==> config.mk <==
export PLATFORM = ihp-sg13g2
export DESIGN_NAME = uart_transceiver
export DESIGN_NICKNAME = d
export VERILOG_FILES = /design/src/rtl/uart_pkg.sv /design/src/rtl/uart_rx_fifo.sv /design/src/rtl/uart_transceiver.sv
export SDC_FILE = /design/constraint.sdc
export NUM_CORES = 1
export LEC_CHECK = 0
export BUFFER_PORTS_ARGS = -buffer_cell sg13g2_buf_2
export CORE_MARGIN = 30
export CORE_UTILIZATION = 64
export DETAILED_ROUTE_END_ITERATION = 16
export HOLD_SLACK_MARGIN = 0.05
export PLACE_DENSITY = 0.84
export SYNTH_ARGS = -nofsm -noshare
export SYNTH_HDL_FRONTEND = slang
export SYNTH_SLANG_ARGS = --single-unit
==> constraint.sdc <==
create_clock -name clk -period 4.2 [get_ports clk]
set_input_delay 1.26 -clock clk [delete_from_list [all_inputs] [get_ports clk]]
set_output_delay 1.26 -clock clk [all_outputs]
set_load 0.05 [all_outputs]
==> src/rtl/uart_pkg.sv <==
// Shared definitions for the 8N1 UART transceiver: default rates, bit-timer sizing,
// FSM encodings and bit positions within the 2-bit port state word.
package uart_pkg;

    localparam int CLK_HZ_DEFAULT = 11059200;
    localparam int BAUD_DEFAULT   = 115200;
    localparam int DIV            = CLK_HZ_DEFAULT / BAUD_DEFAULT;
    localparam int BIT_CNT_W      = $clog2(DIV);

    localparam int STATE_TX_READY = 0;
    localparam int STATE_RX_VALID = 1;

    typedef enum logic [2:0] {
        ST_IDLE   = 3'd0,
        ST_START  = 3'd1,
        ST_DATA   = 3'd2,
        ST_PARITY = 3'd3,
        ST_STOP   = 3'd4
    } uart_fsm_e;

endpackage

==> src/rtl/uart_rx_fifo.sv <==
// Circular receive buffer, DEPTH x 8, show-ahead head that reads 0x00 when empty.
// A pop and a push in the same cycle on a full buffer both succeed.
module uart_rx_fifo #(
    parameter int DEPTH = 4
) (
    input  logic       clk,
    input  logic       rst,
    input  logic       push,
    input  logic [7:0] push_data,
    input  logic       pop,
    output logic [7:0] head,
    output logic       full,
    output logic       empty
);

    localparam int PW = $clog2(DEPTH);
    localparam int CW = PW + 1;

    logic [7:0]    mem [DEPTH];
    logic [PW-1:0] wr_ptr;
    logic [PW-1:0] rd_ptr;
    logic [CW-1:0] count;
    logic          do_push;
    logic          do_pop;

    assign full    = (count == CW'(DEPTH));
    assign empty   = (count == '0);
    assign do_pop  = pop && !empty;
    assign do_push = push && (!full || do_pop);
    assign head    = empty ? 8'h00 : mem[rd_ptr];

    always_ff @(posedge clk or negedge rst) begin
        if (!rst) begin
            wr_ptr <= '0;
            rd_ptr <= '0;
            count  <= '0;
        end else begin
            if (do_push) wr_ptr <= wr_ptr + PW'(1);
            if (do_pop)  rd_ptr <= rd_ptr + PW'(1);
            case ({do_push, do_pop})
                2'b10:   count <= count + CW'(1);
                2'b01:   count <= count - CW'(1);
                default: count <= count;
            endcase
        end
    end

    always_ff @(posedge clk) begin
        if (do_push) mem[wr_ptr] <= push_data;
    end

endmodule

==> src/rtl/uart_transceiver.sv <==
// Full-duplex UART core for serial port 2: TX FSM, synchronised RX FSM and RX FIFO.
// Defining UART_PARITY_EN adds an even parity bit between data and stop in both directions.
module uart_transceiver
    import uart_pkg::*;
#(
    parameter int CLK_HZ   = CLK_HZ_DEFAULT,
    parameter int BAUD     = BAUD_DEFAULT,
    parameter int RX_DEPTH = 4
) (
    input  logic       clk,
    input  logic       rst,
    input  logic       wr_en,
    input  logic [7:0] wr_data,
    input  logic       rd_en,
    output logic [7:0] rd_data,
    output logic [1:0] state,
    output logic       rx_overrun,
    output logic       frame_err,
    input  logic       rxd_pin,
    output logic       txd_pin
);

    localparam int BIT_DIV = CLK_HZ / BAUD;
    localparam int CW      = $clog2(BIT_DIV);
    localparam logic [CW-1:0] LAST      = CW'(BIT_DIV - 1);
    localparam logic [CW-1:0] HALF_LAST = CW'(BIT_DIV / 2 - 1);

    // ---------------- transmit ----------------
    uart_fsm_e     tx_state, tx_state_n;
    logic [CW-1:0] tx_cnt, tx_cnt_n;
    logic [2:0]    tx_idx, tx_idx_n;
    logic [7:0]    tx_sh, tx_sh_n;
    logic          txd_n;
`ifdef UART_PARITY_EN
    logic          tx_par, tx_par_n;
`endif

    always_ff @(posedge clk or negedge rst) begin
        if (!rst) begin
            tx_state <= ST_IDLE;
            tx_cnt   <= '0;
            tx_idx   <= '0;
            tx_sh    <= '0;
            txd_pin  <= 1'b1;
`ifdef UART_PARITY_EN
            tx_par   <= 1'b0;
`endif
        end else begin
            tx_state <= tx_state_n;
            tx_cnt   <= tx_cnt_n;
            tx_idx   <= tx_idx_n;
            tx_sh    <= tx_sh_n;
            txd_pin  <= txd_n;
`ifdef UART_PARITY_EN
            tx_par   <= tx_par_n;
`endif
        end
    end

    // txd_pin is registered, so each state's line level is set on the edge entering it.
    always_comb begin
        tx_state_n = tx_state;
        tx_cnt_n   = tx_cnt + CW'(1);
        tx_idx_n   = tx_idx;
        tx_sh_n    = tx_sh;
        txd_n      = txd_pin;
`ifdef UART_PARITY_EN
        tx_par_n   = tx_par;
`endif
        case (tx_state)
            ST_IDLE: begin
                tx_cnt_n = '0;
                txd_n    = 1'b1;
                if (wr_en) begin
                    tx_sh_n    = wr_data;
                    txd_n      = 1'b0;
                    tx_state_n = ST_START;
`ifdef UART_PARITY_EN
                    tx_par_n   = ^wr_data;
`endif
                end
            end
            ST_START: begin
                if (tx_cnt == LAST) begin
                    tx_cnt_n   = '0;
                    tx_idx_n   = '0;
                    txd_n      = tx_sh[0];
                    tx_state_n = ST_DATA;
                end
            end
            ST_DATA: begin
                if (tx_cnt == LAST) begin
                    tx_cnt_n = '0;
                    tx_sh_n  = {1'b0, tx_sh[7:1]};
                    if (tx_idx == 3'd7) begin
`ifdef UART_PARITY_EN
                        txd_n      = tx_par;
                        tx_state_n = ST_PARITY;
`else
                        txd_n      = 1'b1;
                        tx_state_n = ST_STOP;
`endif
                    end else begin
                        tx_idx_n = tx_idx + 3'd1;
                        txd_n    = tx_sh[1];
                    end
                end
            end
`ifdef UART_PARITY_EN
            ST_PARITY: begin
                if (tx_cnt == LAST) begin
                    tx_cnt_n   = '0;
                    txd_n      = 1'b1;
                    tx_state_n = ST_STOP;
                end
            end
`endif
            ST_STOP: begin
                if (tx_cnt == LAST) begin
                    tx_cnt_n   = '0;
                    tx_state_n = ST_IDLE;
                end
            end
            default: begin
                tx_cnt_n   = '0;
                txd_n      = 1'b1;
                tx_state_n = ST_IDLE;
            end
        endcase
    end

    // ---------------- receive ----------------
    logic [1:0]    rx_sync;
    logic          rx_s;
    logic          rx_prev;
    uart_fsm_e     rx_state, rx_state_n;
    logic [CW-1:0] rx_cnt, rx_cnt_n;
    logic [2:0]    rx_idx, rx_idx_n;
    logic [7:0]    rx_sh, rx_sh_n;
    logic          rx_push;
    logic          frame_err_n;
    logic          rx_good;
`ifdef UART_PARITY_EN
    logic          rx_par_ok, rx_par_ok_n;
`endif

    assign rx_s = rx_sync[1];

    always_ff @(posedge clk or negedge rst) begin
        if (!rst) begin
            rx_sync   <= 2'b11;
            rx_prev   <= 1'b1;
            rx_state  <= ST_IDLE;
            rx_cnt    <= '0;
            rx_idx    <= '0;
            rx_sh     <= '0;
            frame_err <= 1'b0;
`ifdef UART_PARITY_EN
            rx_par_ok <= 1'b0;
`endif
        end else begin
            rx_sync   <= {rx_sync[0], rxd_pin};
            rx_prev   <= rx_s;
            rx_state  <= rx_state_n;
            rx_cnt    <= rx_cnt_n;
            rx_idx    <= rx_idx_n;
            rx_sh     <= rx_sh_n;
            frame_err <= frame_err_n;
`ifdef UART_PARITY_EN
            rx_par_ok <= rx_par_ok_n;
`endif
        end
    end

`ifdef UART_PARITY_EN
    assign rx_good = rx_s && rx_par_ok;
`else
    assign rx_good = rx_s;
`endif

    // Only a high-to-low transition arms START, so a line held low after a bad frame stays ignored.
    always_comb begin
        rx_state_n  = rx_state;
        rx_cnt_n    = rx_cnt + CW'(1);
        rx_idx_n    = rx_idx;
        rx_sh_n     = rx_sh;
        rx_push     = 1'b0;
        frame_err_n = 1'b0;
`ifdef UART_PARITY_EN
        rx_par_ok_n = rx_par_ok;
`endif
        case (rx_state)
            ST_IDLE: begin
                rx_cnt_n = '0;
                if (rx_prev && !rx_s) rx_state_n = ST_START;
            end
            ST_START: begin
                if (rx_cnt == HALF_LAST) begin
                    rx_cnt_n   = '0;
                    rx_idx_n   = '0;
                    rx_state_n = rx_s ? ST_IDLE : ST_DATA;
                end
            end
            ST_DATA: begin
                if (rx_cnt == LAST) begin
                    rx_cnt_n = '0;
                    rx_sh_n  = {rx_s, rx_sh[7:1]};
                    if (rx_idx == 3'd7) begin
`ifdef UART_PARITY_EN
                        rx_state_n = ST_PARITY;
`else
                        rx_state_n = ST_STOP;
`endif
                    end else begin
                        rx_idx_n = rx_idx + 3'd1;
                    end
                end
            end
`ifdef UART_PARITY_EN
            ST_PARITY: begin
                if (rx_cnt == LAST) begin
                    rx_cnt_n    = '0;
                    rx_par_ok_n = (rx_s == ^rx_sh);
                    rx_state_n  = ST_STOP;
                end
            end
`endif
            ST_STOP: begin
                if (rx_cnt == LAST) begin
                    rx_cnt_n    = '0;
                    rx_state_n  = ST_IDLE;
                    rx_push     = rx_good;
                    frame_err_n = !rx_good;
                end
            end
            default: begin
                rx_cnt_n   = '0;
                rx_state_n = ST_IDLE;
            end
        endcase
    end

    // ---------------- FIFO and status ----------------
    logic fifo_full;
    logic fifo_empty;

    uart_rx_fifo #(.DEPTH(RX_DEPTH)) u_rx_fifo (
        .clk       (clk),
        .rst       (rst),
        .push      (rx_push),
        .push_data (rx_sh),
        .pop       (rd_en),
        .head      (rd_data),
        .full      (fifo_full),
        .empty     (fifo_empty)
    );

    // A same-cycle read frees a slot, so a push into a full FIFO only overruns without rd_en.
    always_ff @(posedge clk or negedge rst) begin
        if (!rst)                       rx_overrun <= 1'b0;
        else if (rd_en)                 rx_overrun <= 1'b0;
        else if (rx_push && fifo_full)  rx_overrun <= 1'b1;
    end

    assign state[STATE_TX_READY] = (tx_state == ST_IDLE);
    assign state[STATE_RX_VALID] = !fifo_empty;

endmodule

=== Word-level counts from Yosys, hierarchy flattened ===
Memories as Yosys holds them, arrays and structs flattened.
Index checks and enable logic that the tools add are counted.

* Input bits: 13
* Register bits after elaboration: 55
* Output and inout bits: 13
* Memories kept: 1
* Word-level logic and storage cells: 120
* RAM bits: 32

* Add/sub/neg operators: 8
* Multiplexer cells: 43
* Equality and inequality tests: 26
* Reduce and logical (&&, ||, !) cells: 25
* Bitwise gates (word level): 1

{| class="wikitable"
|+ Memories
! name !! depth !! bits a word !! read ports !! clocked after Yosys merged registers in !! wr ports !! line !! source
|-
| u_rx_fifo.mem || 4 || 8 || 1 || 0 || 1 || uart_rx_fifo.sv:19 || <nowiki>logic [7:0] mem [DEPTH];</nowiki>
|}

{| class="wikitable"
|+ Operators by type and width
! cell !! count
|-
| 2-to-1 mux 3 bit || 15
|-
| 2-to-1 mux 7 bit || 4
|-
| 2-to-1 mux 8 bit || 3
|-
| != test 2 bit, second input constant || 12
|-
| one-hot mux 3 bit (4 select lines) || 2
|-
| one-hot mux 3 bit (2 select lines) || 3
|-
| one-hot mux 8 bit (2 select lines) || 1
|-
| equality test 3 bit, second input constant || 5
|-
| adder 7 x 1 -> 7 bit, second input constant || 2
|-
| equality test 7 bit, second input constant || 2
|-
| one-hot mux 7 bit (2 select lines) || 1
|-
| 2-to-1 mux 1 bit || 12
|-
| AND reduction 5 bit || 2
|-
| nonzero test 2 bit || 5
|-
| adder 3 x 1 -> 3 bit, second input constant || 3
|-
| zero test 3 bit || 3
|-
| AND reduction 4 bit || 2
|-
| equality test 7 x 6 -> 1 bit, second input constant || 1
|-
| equality test 3 x 1 -> 1 bit, second input constant || 2
|-
| equality test 3 x 2 -> 1 bit, second input constant || 2
|-
| AND reduction 3 bit || 2
|-
| adder 2 x 1 -> 2 bit, second input constant || 2
|-
| logical AND 1 bit || 4
|-
| one-hot mux 1 bit (4 select lines) || 1
|-
| 10 further kinds || 12
|}

=== Depth between registers and ports, before layout ===
Gate-level depths: netlist (run 1).

* Depth after elaboration: 7
* Gate-level depth with buffers: 8
* Depth with buffers taken out: 5

=== Modules after synthesis ===
Synthesis (run 1) repeated with hierarchy kept, for this count alone.

* Cell total of the unflattened synthesis: 369
* Area total of the unflattened synthesis: 7524.2 um^2

{| class="wikitable"
|+ Modules (own cells, without submodules)
! module !! cells each !! sequential area each (um^2) !! times used !! area an instance (um^2)
|-
| uart_transceiver || 234 || 2351.5 || 1 || 4124.1
|-
| uart_rx_fifo || 135 || 1910.6 || 1 || 3400.1
|}

=== Least setup slack after synthesis (run 1) ===
No wires, ideal clock.

* Path kind: reg2out
* Start: reg u_rx_fifo.rd_ptr[0]
* End: out rd_data[0]
* Arrival time: 1.055 ns
* Data required time: 2.940 ns
* Cell stages (with the launch flop): 4
* Buffers on the path: 1
* Path slack: 1.885 ns
* Path through: dfrbpq_1 > buf_1 > mux4_1 > nor2b_1

* Cells in the longest elaborated chain, start to end: 2

{| class="wikitable"
|+ RTL lines
! what !! line !! source
|-
| start: declaration || uart_rx_fifo.sv:21 || <nowiki>logic [PW-1:0] rd_ptr;</nowiki>
|-
| start signal: assignment || uart_rx_fifo.sv:39 || <nowiki>if (do_pop) rd_ptr <= rd_ptr + PW'(1);</nowiki>
|-
| memory read (4 x 8 bit) || -- ||
|-
| 2-to-1 mux 8 bit || uart_rx_fifo.sv:30 || <nowiki>assign head = empty ? 8'h00 : mem[rd_ptr];</nowiki>
|-
| end: declaration || uart_transceiver.sv:15 || <nowiki>output logic [7:0] rd_data,</nowiki>
|}

No other way between the ends.

=== Worst setup path after layout (run 1) ===
* Start: reg u_rx_fifo.rd_ptr[0]
* End: out rd_data[4]

The elaborated chain is that of the path after synthesis.

==> results of run 1 <==
==> routing by layer <==
metal / vias to the layer above / global-route usage, % / wire [um]
Metal1: 1451 / - / -
Metal2: 1224 / 14.9 / 6320
Metal3: 68 / 7.72 / 4230
Metal4: 0 / 0 / 291
Metal5: - / 0 / 0
==> registers in the layout (all words and copies together) (netlist names) <==
name and cells:
u_rx_fifo.mem 32, rx_sh 8, tx_sh 8, rx_cnt 7, tx_cnt 7, rx_idx 3
rx_state 3, tx_idx 3, tx_state 3, u_rx_fifo.count 3, rx_sync 2, u_rx_fifo.rd_ptr 2
u_rx_fifo.wr_ptr 2, frame_err 1, rx_overrun 1, rx_prev 1, txd_pin 1
==> cells by family (layout without fill, tap and decap cells) <==
kind of cell | Yosys count | count (layout) | share of synthesized area (%)
muxes | 63 | 63 | 17.4
other | 1 | 32 | 0.0970
AOI/OAI and AO/OA | 47 | 47 | 6.13
DFF | 87 | 87 | 57.0
and+or+nand+nor | 110 | 110 | 13.4
xor gates and xnor gates | 15 | 15 | 2.91
buffers and inverters | 32 | 85 | 3.06
==> stage by stage <==
stage	setup slack [ns]	std cells	hold WS (ns)	util, %	cell area (um^2)
after detailed placement	1.72	413	0.201	69.6	7920
after global placement	1.74	413	0.200	69.6	7920
after global routing	1.38	439	0.226	73.5	8360
after floorplan	1.89	386	0.184	-	7710
final	1.48	439	0.210	73.5	8360
after CTS	1.45	439	0.211	73.5	8360
==> power by group <==
group,switching [mW],internal [mW],total [mW]
sequential,0.0495,1.23,1.28
combinational,0.0749,0.133,0.208
clock,0.205,0.294,0.499
==> synthesized netlist by cell type (2+ instances only) <==
cell,instances
inv_1,16
nor3_2,2
o21ai_1,15
a22oi_1,7
mux2_1,55
and4_1,2
nor2_2,3
nand3_1,10
nand2b_1,5
nor3_1,8
mux4_1,8
or3_1,3
a21oi_1,20
nor4_1,2
xor2_1,5
a21o_1,4
nand4_1,7
and2_1,5
dfrbpq_1,87
nor2b_1,11
buf_1,13
nor2_1,27
and3_1,2
nand2_1,17
xnor2_1,10
nand3b_1,3
==> worst min path at each step <==
stage,startpoint,end,cells past startpoint
floorplan,rx_sync[0],rx_sync[1],0
global placement,rx_sync[0],rx_sync[1],0
detailed placement,rx_sync[0],rx_sync[1],0
CTS,rx_sync[0],rx_sync[1],0
global route,rx_sync[0],rx_sync[1],0
finish,rx_sync[0],rx_sync[1],0
==> area by class of cell <==
class,instances,area (um^2),share of cell area [%]
inverters,16,87.1,1.04
clock buffers,17,392,4.69
flip-flops and latches,87,4260,51.0
tie cells,32,232,2.78
repair buffers,43,357,4.27
clock inverters,9,49.0,0.586
multi-input cells,235,2980,35.7
==> results.py, run 1 <==
metrics = {
    "worst_setup_path": {
        "worstPathCellList": "buf_1 -> mux4_1 -> nor2b_1 -> buf_2",
        "setup.worst_path.start": "u_rx_fifo.rd_ptr[0]",
        "r2r_slack_ns": 2.44,
        "startpoint_type": "register",
        "critical_path.max_stage_delay_ns": 0.32,
        "rr_endpoint": "u_rx_fifo.mem[2][3]",
        "cp_top_family": "buffers and inverters",
        "path_max_fanout": 6,
        "cp-endpoint": "rd_data[4]",
        "path_buf_inv": 2,
        "cp-end-kind": "output port",
        "criticalPathCategory": "reg2out",
        "worst-path-stages": 4,
        "cp.required_ns": 2.94,
        "r2r.worst_path.cells": 5,
        "r2r-start": "rx_cnt[0]",
        "slowest_stage": "dfrbpq_1",
        "critPathArrivalTime_ns": 1.46,
    },
    "outcome": {
        "status": "complete, but fails checks",
        "failed_checks": "fanout limit",
    },
    "yosys": {
        "yosys.area.top_type": "dfrbpq_1",
        "yosysSeqAreaShare_pct": 57.0,
        "synth_cells": 355,
        "synth_area_leaders": "dfrbpq_1 (57%), mux2_1 (13%), mux4_1 (4.1%)",
        "ys_seq_elements": 87,
        "synth_top_area_share_pct": 57.0,
        "yosysWarnings": 1,
        "netlist_area_um2": 7480,
        "yosys_most_used_dff": "dfrbpq_1",
        "synthDistinctLibCells": 34,
        "synth_area_per_cell_um2": 21.1,
    },
    "place": {
        "io_buffer_count": 25,
        "place.gp.congestion": 0.478,
        "dp_hpwl_um": 8080,
    },
    "floorplan": {
        "fp.coreArea_um2": 11400,
        "die_y_um": 168,
        "num_rows": 28,
        "fp.dieW_um": 168,
        "io_pins": 26,
        "nWellTaps": 0,
        "dieArea_um2": 28300,
        "initial_core_util_pct": 65.8,
    },
    "detailed_routing": {
        "drtIter0Drc": 192,
        "vias": 2743,
        "antenna_left": 0,
        "wl_um": 10800,
        "drtPass1Iterations": 5,
        "drt_drc_violations_left": 0,
        "wl_per_cell_um": 24.7,
        "vias_per_cell": 6.25,
    },
    "timing": {
        "slew_viol_final": 0,
        "rsz0062_at_grt": "false",
        "setup_tns_ns": 0,
        "drv_fanout": 1,
        "fmax_mhz": 368,
        "post-route-min-period_ns": 2.72,
        "finalSetupViolCount": 0,
        "slew-limit-headroom_pct": 77.7,
        "fin_worst_skew_ns": 0.00525,
        "final_hold_viol_count": 0,
        "min_period_over_period_pct": 64.8,
        "worst_pin_slew_ns": 0.560,
    },
    "clock_network": {
        "cts_made_buffers": 17,
        "clock-sinks": 87,
        "cts_tree": "done",
        "postCtsSetupBuffers": 0,
        "cts_root_buf": "buf_4",
        "clk_latency_ns": 0.34,
        "htree_levels": 4,
        "clk_pin_slew_ns": 0.03,
        "holdBufCountCts": 0,
        "ctsResizeCount": 0,
        "clock_path_buffers": 2,
    },
    "power_and_ir_drop": {
        "powerDensity_nw_per_um2": 237,
        "total_power_mw": 1.98,
        "vdd_drop_max_mv": 2.08,
        "p_leak_nw": 240,
    },
    "layout": {
        "nets": 445,
        "final_cell_mix": "dfrbpq_1 (87), mux2_1 (55), tiehi (32), nor2_1 (27)",
        "antenna_cells": 0,
        "drive_gt1_share_pct": 11.2,
        "final_common_cell": "dfrbpq_1",
        "fillers": 466,
        "area_growth_pct": 11.8,
    },
    "global_routing": {
        "antenna_found_initial": 0,
        "grt_max_degree": 17,
        "grt.overflow.total": 0,
        "grt_pass1_vias": 2803,
        "grt_usage_pct": 5.45,
        "grt_pass1_wl_um": 17700,
    },
    "flow_run": {
        "drv_cap": 0,
    },
    "min_path": {
        "hold_class": "reg2reg",
    },
}
(Power assumes the default switching activity.)
==> inputs of run 2 (changes only) <==
--- a/config.mk
+++ b/config.mk
@@ -5,12 +5,13 @@
 export SDC_FILE = /design/constraint.sdc
 export NUM_CORES = 1
 export LEC_CHECK = 0
+export ABC_AREA = 1
 export BUFFER_PORTS_ARGS = -buffer_cell sg13g2_buf_2
 export CORE_MARGIN = 30
-export CORE_UTILIZATION = 64
+export CORE_UTILIZATION = 59
 export DETAILED_ROUTE_END_ITERATION = 16
 export HOLD_SLACK_MARGIN = 0.05
-export PLACE_DENSITY = 0.84
+export PLACE_DENSITY = 0.78
 export SYNTH_ARGS = -nofsm -noshare
 export SYNTH_HDL_FRONTEND = slang
 export SYNTH_SLANG_ARGS = --single-unit
==> constraint.sdc (replaced) <==
create_clock -name clk -period 2.7 [get_ports clk]
set_input_delay 0.81 -clock clk [delete_from_list [all_inputs] [get_ports clk]]
set_output_delay 0.81 -clock clk [all_outputs]
set_load 0.05 [all_outputs]
==> results.py, run 2 <==
metrics = {
    "global_routing": {
        "grt_max_degree": 17,
        "grt_pass1_wl_um": 18800,
        "grt_usage_pct": 5.59,
        "grt_pass1_vias": 3215,
        "grt.overflow.total": 0,
        "antenna_found_initial": 0,
    },
    "place": {
        "dp_hpwl_um": 8960,
        "dp_slack_ns": 0.664,
        "place.gp.congestion": 0.485,
        "io_buffer_count": 25,
    },
    "power_and_ir_drop": {
        "total_power_mw": 3.26,
        "p_leak_nw": 283,
        "vdd_drop_max_mv": 4.84,
        "powerDensity_nw_per_um2": 390,
    },
    "detailed_routing": {
        "drtPass1Iterations": 4,
        "wl_per_cell_um": 20.5,
        "vias_per_cell": 5.69,
        "drtIter0Drc": 185,
        "wl_um": 11600,
        "drt_drc_violations_left": 0,
        "vias": 3213,
        "antenna_left": 0,
    },
    "floorplan": {
        "initial_core_util_pct": 60.4,
        "nWellTaps": 0,
        "die_y_um": 172,
        "num_rows": 29,
        "fp.coreArea_um2": 12200,
        "fp.dieW_um": 172,
        "dieArea_um2": 29500,
        "io_pins": 26,
    },
    "yosys": {
        "synth_top_area_share_pct": 57.8,
        "synth_area_leaders": "dfrbpq_1 (58%), o21ai_1 (8.7%), nand2_1 (6.9%)",
        "netlist_area_um2": 7370,
        "synth_cells": 470,
        "yosys_most_used_dff": "dfrbpq_1",
        "yosysSeqAreaShare_pct": 57.8,
        "ys_seq_elements": 87,
        "yosysWarnings": 1,
        "synthDistinctLibCells": 23,
        "synth_common_cells": "dfrbpq_1 (87), inv_1 (78), o21ai_1 (71), nand2_1 (70), a21oi_1 (46)",
        "yosys.area.top_type": "dfrbpq_1",
        "synth_area_per_cell_um2": 15.7,
        "yosysMostFrequentCell": "dfrbpq_1",
    },
    "worst_setup_path": {
        "path_max_fanout": 8,
        "criticalPathCategory": "reg2out",
        "worstPathCellList": "inv_1 -> buf_1 -> a21oi_1 -> o21ai_1 -> a21oi_1 -> buf_2",
        "cp_top_family": "buffers and inverters",
        "cp.required_ns": 1.89,
        "rr_endpoint": "u_rx_fifo.mem[3][2]",
        "critPathArrivalTime_ns": 1.40,
        "setup.worst_path.start": "u_rx_fifo.rd_ptr[0]",
        "path_buf_inv": 3,
        "cp-end-kind": "output port",
        "startpoint_type": "register",
        "path_common_cell": "a21oi_1",
        "critical_path.max_stage_delay_ns": 0.26,
        "r2r.worst_path.cells": 10,
        "r2r-start": "rx_cnt[2]",
        "r2r_slack_ns": 0.69,
        "slowest_stage": "dfrbpq_1",
    },
    "timing": {
        "slew-limit-headroom_pct": 84.5,
        "fin_worst_skew_ns": 0.00643,
        "min_period_over_period_pct": 81.7,
        "post-route-min-period_ns": 2.21,
        "rsz0062_at_grt": "false",
        "setup_tns_ns": 0,
        "drv_fanout": 1,
        "fin_ws_ns": 0.494,
        "slew_viol_final": 0,
        "final_hold_viol_count": 0,
        "finalSetupViolCount": 0,
        "fmax_mhz": 453,
        "worst_pin_slew_ns": 0.389,
    },
    "min_path": {
        "hold_class": "reg2reg",
        "holdPathStages": 0,
        "hp-start": "rx_sync[0]",
        "whs_endpoint": "rx_sync[1]",
    },
    "layout": {
        "largest_reg_flops": 32,
        "fin_util_pct": 68.3,
        "drive_gt1_share_pct": 9.20,
        "area_growth_pct": 13.1,
        "reg_top3": "u_rx_fifo.mem: 32 flops, rx_sh: 8 flops, tx_sh: 8 flops",
        "top_register": "u_rx_fifo.mem",
        "final_cell_mix": "inv_1 (87), dfrbpq_1 (87), o21ai_1 (71), nand2_1 (70), a21oi_1 (46)",
        "nets": 571,
        "antenna_cells": 0,
    },
    "outcome": {
        "failed_checks": "fanout limit",
        "status": "complete, but fails checks",
    },
    "clock_network": {
        "holdBufCountCts": 0,
        "htree_levels": 4,
        "ctsResizeCount": 0,
        "cts_made_buffers": 17,
        "clk_pin_slew_ns": 0.03,
        "cts_tree": "done",
        "postCtsSetupBuffers": 0,
        "clock_path_buffers": 2,
        "clock-sinks": 87,
        "cts_root_buf": "buf_4",
        "clk_latency_ns": 0.34,
    },
    "flow_run": {
        "drv_cap": 0,
    },
}
[run 2: changes by cell type in the layout (fill, tap and decap cells not counted), sizes merged, moves of 6 or more]
cell,previous run,this run
inv,25,88
nand2,17,73
o21ai,15,71
mux2,55,2
a21oi,20,46
nor3,10,27
nor2,30,42
buf,60,68
mux4,8,0
nor2b,11,4
a22oi,7,1
[run 2: layer usage]
layer / vias to the layer above / track usage (%) / share of wire, % / wire length (um)
Metal3: 74 / 8.62 / 44 / 5080
Metal2: 1402 / 14.4 / 53 / 6150
Metal5: - / 0 / 0 / 0
Metal4: 0 / 0 / 3.3 / 379
Metal1: 1737 / - / - / -
[run 2: cells by family after synthesis]
kind of cell | after synthesis | share of synthesized area [%]
buffers and inverters | 92 | 7.56
DFF | 87 | 57.8
other | 1 | 0.0985
xor gates and xnor gates | 6 | 1.18
muxes | 2 | 0.492
AOI/OAI and AO/OA | 119 | 14.7
and+or+nand+nor | 163 | 18.1
[run 2: how the worst max path moves through the flow]
stage | slack, ns | cells after the start | to
CTS | 0.48 | 6 | rd_data[4]
global placement | 0.76 | 9 | u_rx_fifo.mem[3][2]
floorplan | 0.83 | 6 | rd_data[0]
global route | 0.38 | 6 | rd_data[4]
finish | 0.49 | 6 | rd_data[7]
detailed placement | 0.66 | 9 | u_rx_fifo.mem[3][2]
[run 2: power breakdown]
group | total (mW) | internal, mW | switching (mW)
sequential | 1.83 | 1.78 | 0.0494
combinational | 0.637 | 0.182 | 0.455
clock | 0.785 | 0.457 | 0.327
total | 3.26 | 2.42 | 0.832
[run 2: area by class of cell]
cell class	count	area (um^2)
clock buffers	17	392
clock inverters	9	49.0
fillers	597	3870
inverters	79	443
multi-input cells	290	2540
flip-flops and latches	87	4260
tie cells	32	232
repair buffers	51	417
[run 2: metrics by stage]
stage,hold slack (ns),cell area [um^2],instances
after floorplan,0.184,7600,501
after global placement,0.186,7900,539
after detailed placement,0.185,7900,539
after CTS,0.199,8340,565
after global routing,0.202,8340,565
final,0.201,8340,565
==> inputs of run 3 (changes only) <==
==> constraint.sdc (replaced) <==
create_clock -name clk -period 2.2 [get_ports clk]
set_input_delay 0.66 -clock clk [delete_from_list [all_inputs] [get_ports clk]]
set_output_delay 0.66 -clock clk [all_outputs]
set_load 0.05 [all_outputs]
==> results.py, run 3 (synthesis gave the netlist of run 2 again) <==
metrics = {
    "outcome": {
        "status": "complete, but fails checks",
        "failed_checks": "fanout limit",
    },
    "layout": {
        "area_growth_pct": 13.4,
        "drive_gt1_share_pct": 8.98,
        "final_cells": 568,
        "reg_top3": "u_rx_fifo.mem: 32 flops, rx_sh: 8 flops, tx_sh: 8 flops",
        "final_cell_mix": "inv_1 (87), dfrbpq_1 (87), o21ai_1 (71), nand2_1 (70), a21oi_1 (46)",
        "nets": 574,
        "largest_reg_flops": 32,
        "top_register": "u_rx_fifo.mem",
        "antenna_cells": 0,
    },
    "detailed_routing": {
        "metal2Wirelength_um": 6190,
        "vias_per_cell": 5.79,
        "wl_metal3_um": 5040,
        "wl_metal4_um": 445,
        "antenna_left": 0,
        "wl_um": 11700,
        "drtPass1Iterations": 4,
        "wl_per_cell_um": 20.6,
        "drt_drc_violations_left": 0,
        "vias": 3289,
        "drtIter0Drc": 195,
    },
    "worst_setup_path": {
        "critical_path.max_stage_delay_ns": 0.26,
        "criticalPathCategory": "reg2out",
        "slowest_stage": "dfrbpq_1",
        "r2r-start": "rx_cnt[2]",
        "critPathArrivalTime_ns": 1.33,
        "cp.required_ns": 1.54,
        "rr_endpoint": "u_rx_fifo.mem[2][5]",
        "r2r_slack_ns": 0.35,
        "cp_top_family": "buffers and inverters",
        "worstPathCellList": "inv_1 -> buf_1 -> a21oi_1 -> o21ai_1 -> a21oi_1 -> buf_2",
        "path_buf_inv": 3,
        "cp-end-kind": "output port",
        "startpoint_type": "register",
        "r2r.worst_path.cells": 10,
        "path_max_fanout": 8,
        "path_common_cell": "a21oi_1",
    },
    "floorplan": {
        "fp.coreArea_um2": 12200,
        "die_y_um": 172,
        "fp.dieW_um": 172,
        "dieArea_um2": 29500,
        "nWellTaps": 0,
        "initial_core_util_pct": 60.4,
        "io_pins": 26,
        "num_rows": 29,
    },
    "timing": {
        "min_period_over_period_pct": 90.4,
        "fmax_mhz": 503,
        "setup_tns_ns": 0,
        "fin_worst_skew_ns": 0.00720,
        "post-route-min-period_ns": 1.99,
        "fin_hold_ws_ns": 0.196,
        "finalSetupViolCount": 0,
        "final_hold_viol_count": 0,
        "slew_viol_final": 0,
        "slew-limit-headroom_pct": 83.8,
        "worst_pin_slew_ns": 0.406,
        "drv_fanout": 1,
        "rsz0062_at_grt": "false",
    },
    "global_routing": {
        "grt.overflow.total": 0,
        "grt_max_degree": 17,
        "grt_pass1_vias": 3134,
        "antenna_found_initial": 0,
        "grt_pass1_wl_um": 18500,
        "grt_usage_pct": 5.50,
    },
    "place": {
        "io_buffer_count": 25,
        "place.gp.congestion": 0.510,
        "dp.cells": 542,
        "dp_hpwl_um": 8990,
    },
    "power_and_ir_drop": {
        "powerDensity_nw_per_um2": 477,
        "p_leak_nw": 285,
        "vdd_drop_max_mv": 9.10,
    },
    "clock_network": {
        "clock_path_buffers": 2,
        "postCtsSetupBuffers": 0,
        "clock-sinks": 87,
        "htree_levels": 4,
        "clk_latency_ns": 0.34,
        "clk_pin_slew_ns": 0.03,
        "cts_root_buf": "buf_4",
        "cts_made_buffers": 17,
        "holdBufCountCts": 0,
        "ctsResizeCount": 0,
        "cts_tree": "done",
    },
    "min_path": {
        "hp-start": "rx_sync[0]",
        "whs_endpoint": "rx_sync[1]",
        "holdPathStages": 0,
        "hold_class": "reg2reg",
    },
    "flow_run": {
        "drv_cap": 0,
    },
}
run 3: changes by cell type in the layout (fill, tap and decap cells not counted), sizes merged:
| cell | change |
|---|---|
| buf | +3 |
run 3: layer usage:
metal	track usage [%]	vias up	share of wire (%)
Metal1	-	1741	-
Metal2	13.5	1459	53
Metal3	8.75	85	43
Metal4	0.277	4	3.8
Metal5	0	-	0.060
run 3: final cells by class:
class                      instances  area (um^2)
sequential                        87         4260
fill                             584         3850
multi-input combinational        290         2540
inverter                          79          443
timing repair buffer              54          437
clock buffer                      17          392
tie                               32          232
clock inverter                     9         49.0
run 3: per-stage QoR:
stage               util, %  area [um^2]  power [mW]  setup slack [ns]
global route           68.5         8360        4.14             0.116
global placement       64.9         7920        3.04             0.475
floorplan                 -         7600        2.82             0.477
CTS                    68.5         8360        4.01             0.219
detailed placement     64.9         7920        3.06             0.364
finish                 68.5         8360        3.99             0.211
run 3: how the worst max path moves through the flow:
stage | from | to | slack (ns) | cells past startpoint
after floorplan | u_rx_fifo.rd_ptr[0] | rd_data[0] | 0.48 | 6
after global placement | rd_en | u_rx_fifo.mem[2][5] | 0.48 | 9
after detailed placement | rx_cnt[2] | u_rx_fifo.mem[2][4] | 0.36 | 10
after CTS | u_rx_fifo.rd_ptr[0] | rd_data[6] | 0.22 | 6
after global routing | u_rx_fifo.rd_ptr[0] | rd_data[6] | 0.12 | 6
final | u_rx_fifo.rd_ptr[0] | rd_data[7] | 0.21 | 6
run 3: where the power goes:
part / switching, mW / internal, mW
clock network: 0.385 / 0.560
registers: 0.0580 / 2.19
logic: 0.573 / 0.224
